===== config.mk =====
export PLATFORM = ihp-sg13g2
export DESIGN_NAME = sr_frame_readout_ctrl_flat
export DESIGN_NICKNAME = d
export VERILOG_FILES = /design/src/rtl/sr_video_pkg.sv /design/src/rtl/sr_frame_readout_ctrl_if.sv /design/src/rtl/sr_sync_delay.sv /design/src/rtl/sr_frame_readout_ctrl.sv /design/src/flat_wrapper.sv
export SDC_FILE = /design/constraint.sdc
export NUM_CORES = 1
export LEC_CHECK = 0
export BUFFER_PORTS_ARGS = -buffer_cell sg13g2_buf_2
export CORE_ASPECT_RATIO = 1.2
export CORE_MARGIN = 20
export CORE_UTILIZATION = 50
export DETAILED_ROUTE_END_ITERATION = 10
export PLACE_DENSITY = 0.78
export SKIP_CTS_REPAIR_TIMING = 1
export SLEW_MARGIN = 10
export SYNTH_ARGS = -nofsm -noshare
export SYNTH_HDL_FRONTEND = slang
export SYNTH_HIERARCHICAL = 1
export SYNTH_SLANG_ARGS = --single-unit

===== constraint.sdc =====
create_clock -name i_clk_pixel -period 0.97 [get_ports i_clk_pixel]
set_clock_uncertainty 0.05 [all_clocks]
set_input_delay 0.0485 -clock i_clk_pixel [delete_from_list [all_inputs] [get_ports i_clk_pixel]]
set_output_delay 0.0485 -clock i_clk_pixel [all_outputs]
set_load 0.01 [all_outputs]

===== src/rtl/sr_video_pkg.sv =====
// ---------------------------------------------------------------------------
// sr_video_pkg
// Shared video definitions for the frame-buffer read and write controllers:
//   - RGB444_W        : stored pixel width (RGB444)
//   - SRC_H_DEFAULT / SRC_V_DEFAULT : default stored image geometry
//   - rd_state_e      : readout controller FSM states
//   - rgb444_to_888() : nibble-replicating colour expansion
// ---------------------------------------------------------------------------
package sr_video_pkg;

    localparam int RGB444_W      = 12;
    localparam int SRC_H_DEFAULT = 512;
    localparam int SRC_V_DEFAULT = 384;

    typedef enum logic [1:0] {
        S_NOFRAME = 2'd0,
        S_ARMED   = 2'd1,
        S_ACTIVE  = 2'd2
    } rd_state_e;

    // Replicating each nibble maps 4'hF to 8'hFF exactly, so full-scale
    // stays full-scale.
    function automatic logic [23:0] rgb444_to_888(input logic [RGB444_W-1:0] p);
        return {p[11:8], p[11:8], p[7:4], p[7:4], p[3:0], p[3:0]};
    endfunction

endpackage


===== src/rtl/sr_frame_readout_ctrl_if.sv =====
// ---------------------------------------------------------------------------
// sr_frame_readout_ctrl_if
// Frame-buffer BRAM read port (port B).
//   rd_en   : read enable        (controller -> BRAM)
//   rd_addr : read address       (controller -> BRAM)
//   rd_data : RGB444 read data, valid one cycle after rd_en (BRAM -> controller)
// Modports: master = readout controller, slave = BRAM.
// ---------------------------------------------------------------------------
interface sr_frame_readout_ctrl_if
    import sr_video_pkg::*;
#(
    parameter int ADDR_W = 18
) ();

    logic                rd_en;
    logic [ADDR_W-1:0]   rd_addr;
    logic [RGB444_W-1:0] rd_data;

    modport master (output rd_en, output rd_addr, input  rd_data);
    modport slave  (input  rd_en, input  rd_addr, output rd_data);

endinterface


===== src/rtl/sr_sync_delay.sv =====
// ---------------------------------------------------------------------------
// sr_sync_delay
// Fixed-depth shift register used to align the display sync/enable bits with
// the BRAM read pipeline.
//   i_clk  : clock
//   i_rstn : asynchronous active-low reset (clears every stage)
//   i_d    : WIDTH-bit input
//   o_d    : i_d delayed by DEPTH cycles
// ---------------------------------------------------------------------------
module sr_sync_delay #(
    parameter int DEPTH = 3,
    parameter int WIDTH = 3
) (
    input  logic             i_clk,
    input  logic             i_rstn,
    input  logic [WIDTH-1:0] i_d,
    output logic [WIDTH-1:0] o_d
);

    logic [WIDTH-1:0] pipe_q [DEPTH];

    always_ff @(posedge i_clk or negedge i_rstn) begin
        if (!i_rstn) begin
            for (int i = 0; i < DEPTH; i++) pipe_q[i] <= '0;
        end else begin
            pipe_q[0] <= i_d;
            for (int i = 1; i < DEPTH; i++) pipe_q[i] <= pipe_q[i-1];
        end
    end

    assign o_d = pipe_q[DEPTH-1];

endmodule


===== src/rtl/sr_frame_readout_ctrl.sv =====
// ---------------------------------------------------------------------------
// sr_frame_readout_ctrl
// Pixel-domain sequencer for the frame-buffer BRAM read port. Generates read
// addresses from display timing with 2^SCALE_SHIFT integer upscaling of a
// SRC_H x SRC_V RGB444 image, holds the display black until a complete
// camera frame has been written, and re-aligns vde/hsync/vsync to the
// 3-cycle read pipeline.
//
// Ports:
//   i_clk_pixel, i_rstn        : pixel clock, async active-low reset
//   i_frame_done               : 1-cycle pulse, writer finished a frame
//   i_vde, i_hsync, i_vsync    : display timing inputs
//   bram (master)              : BRAM port B (rd_en, rd_addr, rd_data)
//   o_video_data               : RGB888 pixel
//   o_video_vde/hsync/vsync    : timing delayed by 3 cycles
//   o_frame_start              : pulse the cycle after an i_vsync rise
//   o_frame_valid              : high while displaying a written frame
//
// Build option: SR_READOUT_PATTERN_EN -- when defined, the active window
// shows 8 vertical colour bars while no frame has been written yet.
// ---------------------------------------------------------------------------
module sr_frame_readout_ctrl
    import sr_video_pkg::*;
#(
    parameter int SRC_H       = SRC_H_DEFAULT,
    parameter int SRC_V       = SRC_V_DEFAULT,
    parameter int SCALE_SHIFT = 1,
    parameter int ADDR_W      = 18
) (
    input  logic                    i_clk_pixel,
    input  logic                    i_rstn,
    input  logic                    i_frame_done,
    input  logic                    i_vde,
    input  logic                    i_hsync,
    input  logic                    i_vsync,
    sr_frame_readout_ctrl_if.master bram,
    output logic [23:0]             o_video_data,
    output logic                    o_video_vde,
    output logic                    o_video_hsync,
    output logic                    o_video_vsync,
    output logic                    o_frame_start,
    output logic                    o_frame_valid
);

    localparam int                CNT_W     = 12;
    localparam logic [CNT_W-1:0]  WIN_H     = CNT_W'(SRC_H << SCALE_SHIFT);
    localparam logic [CNT_W-1:0]  WIN_V     = CNT_W'(SRC_V << SCALE_SHIFT);
    localparam logic [CNT_W-1:0]  LN_MASK   = CNT_W'((1 << SCALE_SHIFT) - 1);
    localparam logic [ADDR_W-1:0] LINE_STEP = ADDR_W'(SRC_H);

    rd_state_e          state_q, state_d;
    logic               vsync_q, vde_q, frame_start_q;
    logic [CNT_W-1:0]   px_cnt_q, px_cnt_d;
    logic [CNT_W-1:0]   ln_cnt_q, ln_cnt_d;
    logic [CNT_W-1:0]   ln_next;
    logic [ADDR_W-1:0]  line_base_q, line_base_d;
    logic [ADDR_W-1:0]  rd_addr_q, rd_addr_d;
    logic               rd_en_q, rd_en_s2_q;
    logic [23:0]        video_data_q, video_data_d;
    logic               vs_rise, vde_fall, in_window, rd_win;
    logic [2:0]         sync_dly;

    assign vs_rise   = i_vsync & ~vsync_q;
    assign vde_fall  = ~i_vde & vde_q;
    assign ln_next   = ln_cnt_q + 1'b1;
    // Geometry part of the window; the FSM state decides BRAM vs. pattern.
    assign in_window = i_vde && (px_cnt_q < WIN_H) && (ln_cnt_q < WIN_V);
    assign rd_win    = in_window && (state_q == S_ACTIVE);

    // FSM: a frame_done coincident with the frame-start cycle is treated as
    // having arrived first, so that very frame is displayed.
    always_comb begin
        state_d = state_q;
        unique case (state_q)
            S_NOFRAME: if (i_frame_done) state_d = vs_rise ? S_ACTIVE : S_ARMED;
            S_ARMED:   if (vs_rise)      state_d = S_ACTIVE;
            S_ACTIVE:  state_d = S_ACTIVE;
            default:   state_d = S_NOFRAME;
        endcase
    end

    // Raster counters; line_base advances once every 2^SCALE_SHIFT lines so
    // each stored line is repeated vertically.
    always_comb begin
        px_cnt_d    = px_cnt_q;
        ln_cnt_d    = ln_cnt_q;
        line_base_d = line_base_q;
        if (i_vde)         px_cnt_d = px_cnt_q + 1'b1;
        else if (vde_fall) px_cnt_d = '0;
        if (vs_rise) begin
            ln_cnt_d    = '0;
            line_base_d = '0;
        end else if (vde_fall) begin
            ln_cnt_d = ln_next;
            if ((ln_next & LN_MASK) == '0) line_base_d = line_base_q + LINE_STEP;
        end
    end

    assign rd_addr_d = rd_win ? line_base_q + ADDR_W'(px_cnt_q >> SCALE_SHIFT)
                              : rd_addr_q;

    always_ff @(posedge i_clk_pixel or negedge i_rstn) begin
        if (!i_rstn) begin
            state_q       <= S_NOFRAME;
            vsync_q       <= 1'b0;
            vde_q         <= 1'b0;
            frame_start_q <= 1'b0;
            px_cnt_q      <= '0;
            ln_cnt_q      <= '0;
            line_base_q   <= '0;
        end else begin
            state_q       <= state_d;
            vsync_q       <= i_vsync;
            vde_q         <= i_vde;
            frame_start_q <= vs_rise;
            px_cnt_q      <= px_cnt_d;
            ln_cnt_q      <= ln_cnt_d;
            line_base_q   <= line_base_d;
        end
    end

    // Stage 1: read request to BRAM. Stage 2: BRAM output register.
    always_ff @(posedge i_clk_pixel or negedge i_rstn) begin
        if (!i_rstn) begin
            rd_en_q    <= 1'b0;
            rd_addr_q  <= '0;
            rd_en_s2_q <= 1'b0;
        end else begin
            rd_en_q    <= rd_win;
            rd_addr_q  <= rd_addr_d;
            rd_en_s2_q <= rd_en_q;
        end
    end

`ifdef SR_READOUT_PATTERN_EN
    logic       pat_vld_s1_q, pat_vld_s2_q;
    logic [2:0] pat_bar_s1_q, pat_bar_s2_q;

    // Pattern travels alongside the read pipeline to match its latency.
    always_ff @(posedge i_clk_pixel or negedge i_rstn) begin
        if (!i_rstn) begin
            pat_vld_s1_q <= 1'b0;
            pat_vld_s2_q <= 1'b0;
            pat_bar_s1_q <= '0;
            pat_bar_s2_q <= '0;
        end else begin
            pat_vld_s1_q <= in_window && (state_q != S_ACTIVE);
            pat_vld_s2_q <= pat_vld_s1_q;
            pat_bar_s1_q <= px_cnt_q[9:7];
            pat_bar_s2_q <= pat_bar_s1_q;
        end
    end
`endif

    always_comb begin
        video_data_d = '0;
        if (rd_en_s2_q) begin
            video_data_d = rgb444_to_888(bram.rd_data);
        end
`ifdef SR_READOUT_PATTERN_EN
        else if (pat_vld_s2_q) begin
            video_data_d = {{8{pat_bar_s2_q[2]}}, {8{pat_bar_s2_q[1]}}, {8{pat_bar_s2_q[0]}}};
        end
`endif
    end

    // Stage 3: output pixel register.
    always_ff @(posedge i_clk_pixel or negedge i_rstn) begin
        if (!i_rstn) video_data_q <= '0;
        else         video_data_q <= video_data_d;
    end

    sr_sync_delay #(
        .DEPTH (3),
        .WIDTH (3)
    ) u_sync_delay (
        .i_clk  (i_clk_pixel),
        .i_rstn (i_rstn),
        .i_d    ({i_vde, i_hsync, i_vsync}),
        .o_d    (sync_dly)
    );

    assign bram.rd_en    = rd_en_q;
    assign bram.rd_addr  = rd_addr_q;
    assign o_video_data  = video_data_q;
    assign o_video_vde   = sync_dly[2];
    assign o_video_hsync = sync_dly[1];
    assign o_video_vsync = sync_dly[0];
    assign o_frame_start = frame_start_q;
    assign o_frame_valid = (state_q == S_ACTIVE);

endmodule


===== src/flat_wrapper.sv =====
// flat-port wrapper written by rule: the top's interface ports become plain ports
module sr_frame_readout_ctrl_flat import sr_video_pkg::*;
#(
    parameter int SRC_H       = SRC_H_DEFAULT,
    parameter int SRC_V       = SRC_V_DEFAULT,
    parameter int SCALE_SHIFT = 1,
    parameter int ADDR_W      = 18
)
  (i_clk_pixel, i_rstn, i_frame_done, i_vde, i_hsync, i_vsync, o_video_data, o_video_vde, o_video_hsync, o_video_vsync, o_frame_start, o_frame_valid, bram_rd_en, bram_rd_addr, bram_rd_data);
  sr_frame_readout_ctrl_if #(.ADDR_W(ADDR_W)) bram_i ();
  input  logic i_clk_pixel;
  input  logic i_rstn;
  input  logic i_frame_done;
  input  logic i_vde;
  input  logic i_hsync;
  input  logic i_vsync;
  output logic [23:0] o_video_data;
  output logic o_video_vde;
  output logic o_video_hsync;
  output logic o_video_vsync;
  output logic o_frame_start;
  output logic o_frame_valid;
  output wire logic [$bits(bram_i.rd_en)-1:0] bram_rd_en;
  output wire logic [$bits(bram_i.rd_addr)-1:0] bram_rd_addr;
  input wire logic [$bits(bram_i.rd_data)-1:0] bram_rd_data;
  assign bram_rd_en = bram_i.rd_en;
  assign bram_rd_addr = bram_i.rd_addr;
  assign bram_i.rd_data = bram_rd_data;
  sr_frame_readout_ctrl #(.SRC_H(SRC_H), .SRC_V(SRC_V), .SCALE_SHIFT(SCALE_SHIFT), .ADDR_W(ADDR_W)) u_core (.i_clk_pixel(i_clk_pixel), .i_rstn(i_rstn), .i_frame_done(i_frame_done), .i_vde(i_vde), .i_hsync(i_hsync), .i_vsync(i_vsync), .bram(bram_i), .o_video_data(o_video_data), .o_video_vde(o_video_vde), .o_video_hsync(o_video_hsync), .o_video_vsync(o_video_vsync), .o_frame_start(o_frame_start), .o_frame_valid(o_frame_valid));
endmodule

==> metrics.md <==
| Metric | Value |
|---|---|
| Worst Setup Slack, final | `-0.0745 ns` |
| Hold Path Cell Cnt | `5` |
| Synth cell types | `26` |
| Lkg Pwr | `approximately 0.30 uW` |
| Initial antenna violation count | `0` |
| WL Metal2 | `6510 um` |
| Well Taps | `0` |
| Reg power frac | `about three fifths` |
| Total CTS buffers | `17` |
| Antenna diodes | `0` |
| Area post-placement | `a little under 7000 um^2` |
| Per-cell routed wire length | `between 20 and 25 um` |
| Vias | `between 2000 and 2500` |
| Largest family of logic cells by synthesized area | `simple AND/OR/NAND/NOR gates` |
| WHS | `around 0.04 ns` |
| Worst path cell trace | `nand3_1, or4_1, buf_4, o21ai_1, a21oi_2` |
| Critical Path Max Stage Delay | `approximately 0.23 ns` |
| Metal3 routed WL | `~3700 um` |
| Number of synthesized register bits | `79` |
| Mapped Cells | `between 200 and 300` |
| Slew Limit Fails | `0` |
| Period minus WS final | `1.04 ns` |
| Share of synthesized area spent on multiplexers | `under 10%` |
| Routed WL | `between 10000 and 15000 um` |
| CP endpoint kind | `flop` |
| Sequential fraction of the synthesis area | `about 65%` |
| Largest net degree at the start of global routing | `17` |
| Die area | `around 22000 um^2` |
| IO Count | `66` |
| Setup repair after global routing missed its margin | `yes` |
| Final Hold Fails | `0` |
| Sw Share | `between 10% and 20%` |
| Switch Pwr | `around 1300 uW` |
| Hold crit path type | `in2reg` |
| Final instance area | `~8000 um^2` |
| Min-Delay Endpoint | `u_core/px_cnt_q[0]$_DFFE_PN0P_` |
| Max-fanout violation count | `1` |
| CTS max path bufs | `2` |
| R2R cell count | `5` |
| Largest cells by area after synthesis | `dfrbpq_1, mux2_1, nor2_1` |
| Bufs and invs on worst path | `1` |
| Relative slew slack | `88.0%` |
| Cell taking the most area after synthesis | `dfrbpq_1` |
| Core area | `11600 um^2` |
| Simple-gate area share of the yosys netlist | `15.1%` |
| Vias/cell | `between 5 and 6` |
| CTS tree | `built` |
| GPL Wtd Cong | `0.543` |
| Internal power | `around 6700 uW` |
| R2r endpoint | `u_core/ln_cnt_q[10]$_DFFE_PN0P_` |
| Worst R2R Start | `u_core/ln_cnt_q[1]$_DFFE_PN0P_` |
| Logic pwr share | `a little over a tenth` |
| Post-route DRC violation count | `0` |
| Area growth syn-to-layout | `32.6%` |
| Main synth FF type | `dfrbpq_1` |
| Reg clk slew, reported paths | `0.03 ns` |
| Share of cells above drive strength 1 | `about 28%` |
| FP Rows | `31` |
| CP Max Fanout | `5` |
| WS Path Type | `reg2reg` |
| Die Span X | `~140 um` |
| Critical Path RT | `about 1.1 ns` |
| Pre-CTS setup slack | `-0.0717 ns` |
| Chip Height | `~160 um` |
| Crit share post-route | `108%` |
| Max Cap Violations | `0` |
| Mapped Avg Cell Area | `roughly 21 um^2` |
| Number of global-route vias before repair | `2379` |
| Fin nets | `about 450` |
| Sum of negative setup slack | `-0.780 ns` |
| Worst-skew pair later-pin latency | `around 0.33 ns` |
| Least-Margin Pin Slew | `about 0.3 ns` |
| Hpwl dp | `around 7300 um` |
| Element type at the critical path start | `flop` |
| Compound-Gate Fraction of Synth Area | `4.33%` |
| Reg-to-reg slack, setup | `-0.07 ns` |
| Fmax | `about 960 MHz` |
| Share of the synthesized area in the top cell type | `between 60% and 70%` |
| 1st-pass router iterations | `4` |
| Initial Util | `51.5%` |
| Failing checks | `fanout limit, setup timing` |
| Part of the power in the clock network | `between 20% and 30%` |
| Final Setup Violations | `30` |
| XOR/XNOR share of the synthesized area | `4.36%` |
| PortBufs | `65` |
| Worst IR Drop VDD | `roughly 7400 uV` |
| Starting DRC count in detailed routing | `140` |
| Arr. time, crit path | `roughly 1.2 ns` |
| Detail Route Antenna Nets | `0` |
| Total grt overflow | `0` |
| Synth Cell Area | `6000 um^2` |
| Hold path start | `i_vde` |
| Synth warn | `5` |
| Syn Nets | `just over 300` |
| H-tree depth | `4` |
| CTS root buf | `buf_4` |
| Power Dens Cells | `roughly 1000 nW/um^2` |
| Cell family with most CP delay | `simple AND/OR/NAND/NOR gates` |
| Sink Count | `79` |
| Outcome | `finished, violations left` |
| Metal4 WL | `265 um` |
| Commonest cells in the synthesized netlist | `dfrbpq_1, nor2_1, mux2_1` |
| First-pass GRT wire length | `between 15000 and 20000 um` |
| Crit-path slowest cell | `or4_1` |
| Gr usage total | `6.07%` |
| Count leader, synth | `dfrbpq_1` |
==> tightest hold or removal path, delay by kind of cell <==
family / cells / cell delay, ns
and+or+nand+nor: 1 / 0.05
buffers and inverters: 3 / 0.21
AOI/OAI and AO/OA: 1 / 0.08
==> layout by cell type (no fill, tap or decap), drive strengths merged <==
cell type and instances:
nor2b 2, nor3 7, or4 2, xnor2 13, nand3b 4, or2 1, nand2 12, nand2b 6
nor4 5, inv 18, o21ai 12, or3 1, a21o 4, mux2 23, and2 15, dlygate4sd3 17
buf 163, dfrbpq 79, nor2 29, a21oi 11, xor2 5, nand3 10, nand4 7
==> layout make-up <==
cell class,instances,area (um^2)
multi-input cells,169,1930
flip-flops and latches,79,3880
fillers,505,3690
repair buffers,149,1550
inverters,17,94.3
clock buffers,31,494
clock inverters,1,5.44
==> per-stage QoR <==
stage               total power, uW  util (%)  std cells
detailed placement             5640      59.7        391
CTS                            7890      64.0        423
finish                         7960      68.3        446
floorplan                      5250         -        288
global placement               5620      59.7        391
global route                   8220      68.3        446
==> routing by layer <==
layer | share of wire, % | vias up | track usage [%]
Metal4 | 2.5 | 0 | 0
Metal5 | 0 | - | 0
Metal2 | 62 | 1059 | 17.0
Metal1 | - | 1321 | -
Metal3 | 35 | 30 | 8.33
==> power groups by stage <==
stage,Combinational [uW],Sequential (uW),Clock [uW]
floorplan,321,4920,0
global placement,732,4890,0
detailed placement,741,4890,0
CTS,748,4850,2290
global route,932,4870,2420
finish,857,4860,2240
==> worst max path at each step <==
stage,start,endpoint,slack (ns),cells past startpoint
floorplan,u_core/ln_cnt_q[0]$_DFFE_PN0P_,u_core/ln_cnt_q[10]$_DFFE_PN0P_,-0.07,5
global placement,u_core/vde_q$_DFF_PN0_,u_core/line_base_q[14]$_DFFE_PN0P_,-0.03,6
detailed placement,u_core/px_cnt_q[4]$_DFFE_PN0P_,u_core/px_cnt_q[8]$_DFFE_PN0P_,-0.07,5
CTS,u_core/px_cnt_q[4]$_DFFE_PN0P_,u_core/px_cnt_q[8]$_DFFE_PN0P_,-0.08,5
global route,u_core/vde_q$_DFF_PN0_,u_core/ln_cnt_q[11]$_DFFE_PN0P_,-0.12,5
finish,u_core/ln_cnt_q[1]$_DFFE_PN0P_,u_core/ln_cnt_q[10]$_DFFE_PN0P_,-0.07,5
==> cell families (layout without fill, tap and decap cells) <==
group,Yosys count,in the layout
mux,23,23
simple gates,101,101
flops,79,79
buf+inv,40,198
compound gates,27,27
xor+xnor,18,18
==> sequential cells by signal, indices dropped and copies added (netlist names), 2 cells and up <==
| name | flops |
|---|---|
| u_core/bram.rd_addr | 18 |
| u_core/line_base_q | 9 |
| u_core/ln_cnt_q | 12 |
| u_core/o_video_data | 12 |
| u_core/px_cnt_q | 12 |
| u_core/state_q | 2 |
| u_core/u_sync_delay/o_d | 3 |
| u_core/u_sync_delay/pipe_q | 6 |
No activity file was read; power rests on OpenSTA's default activity.
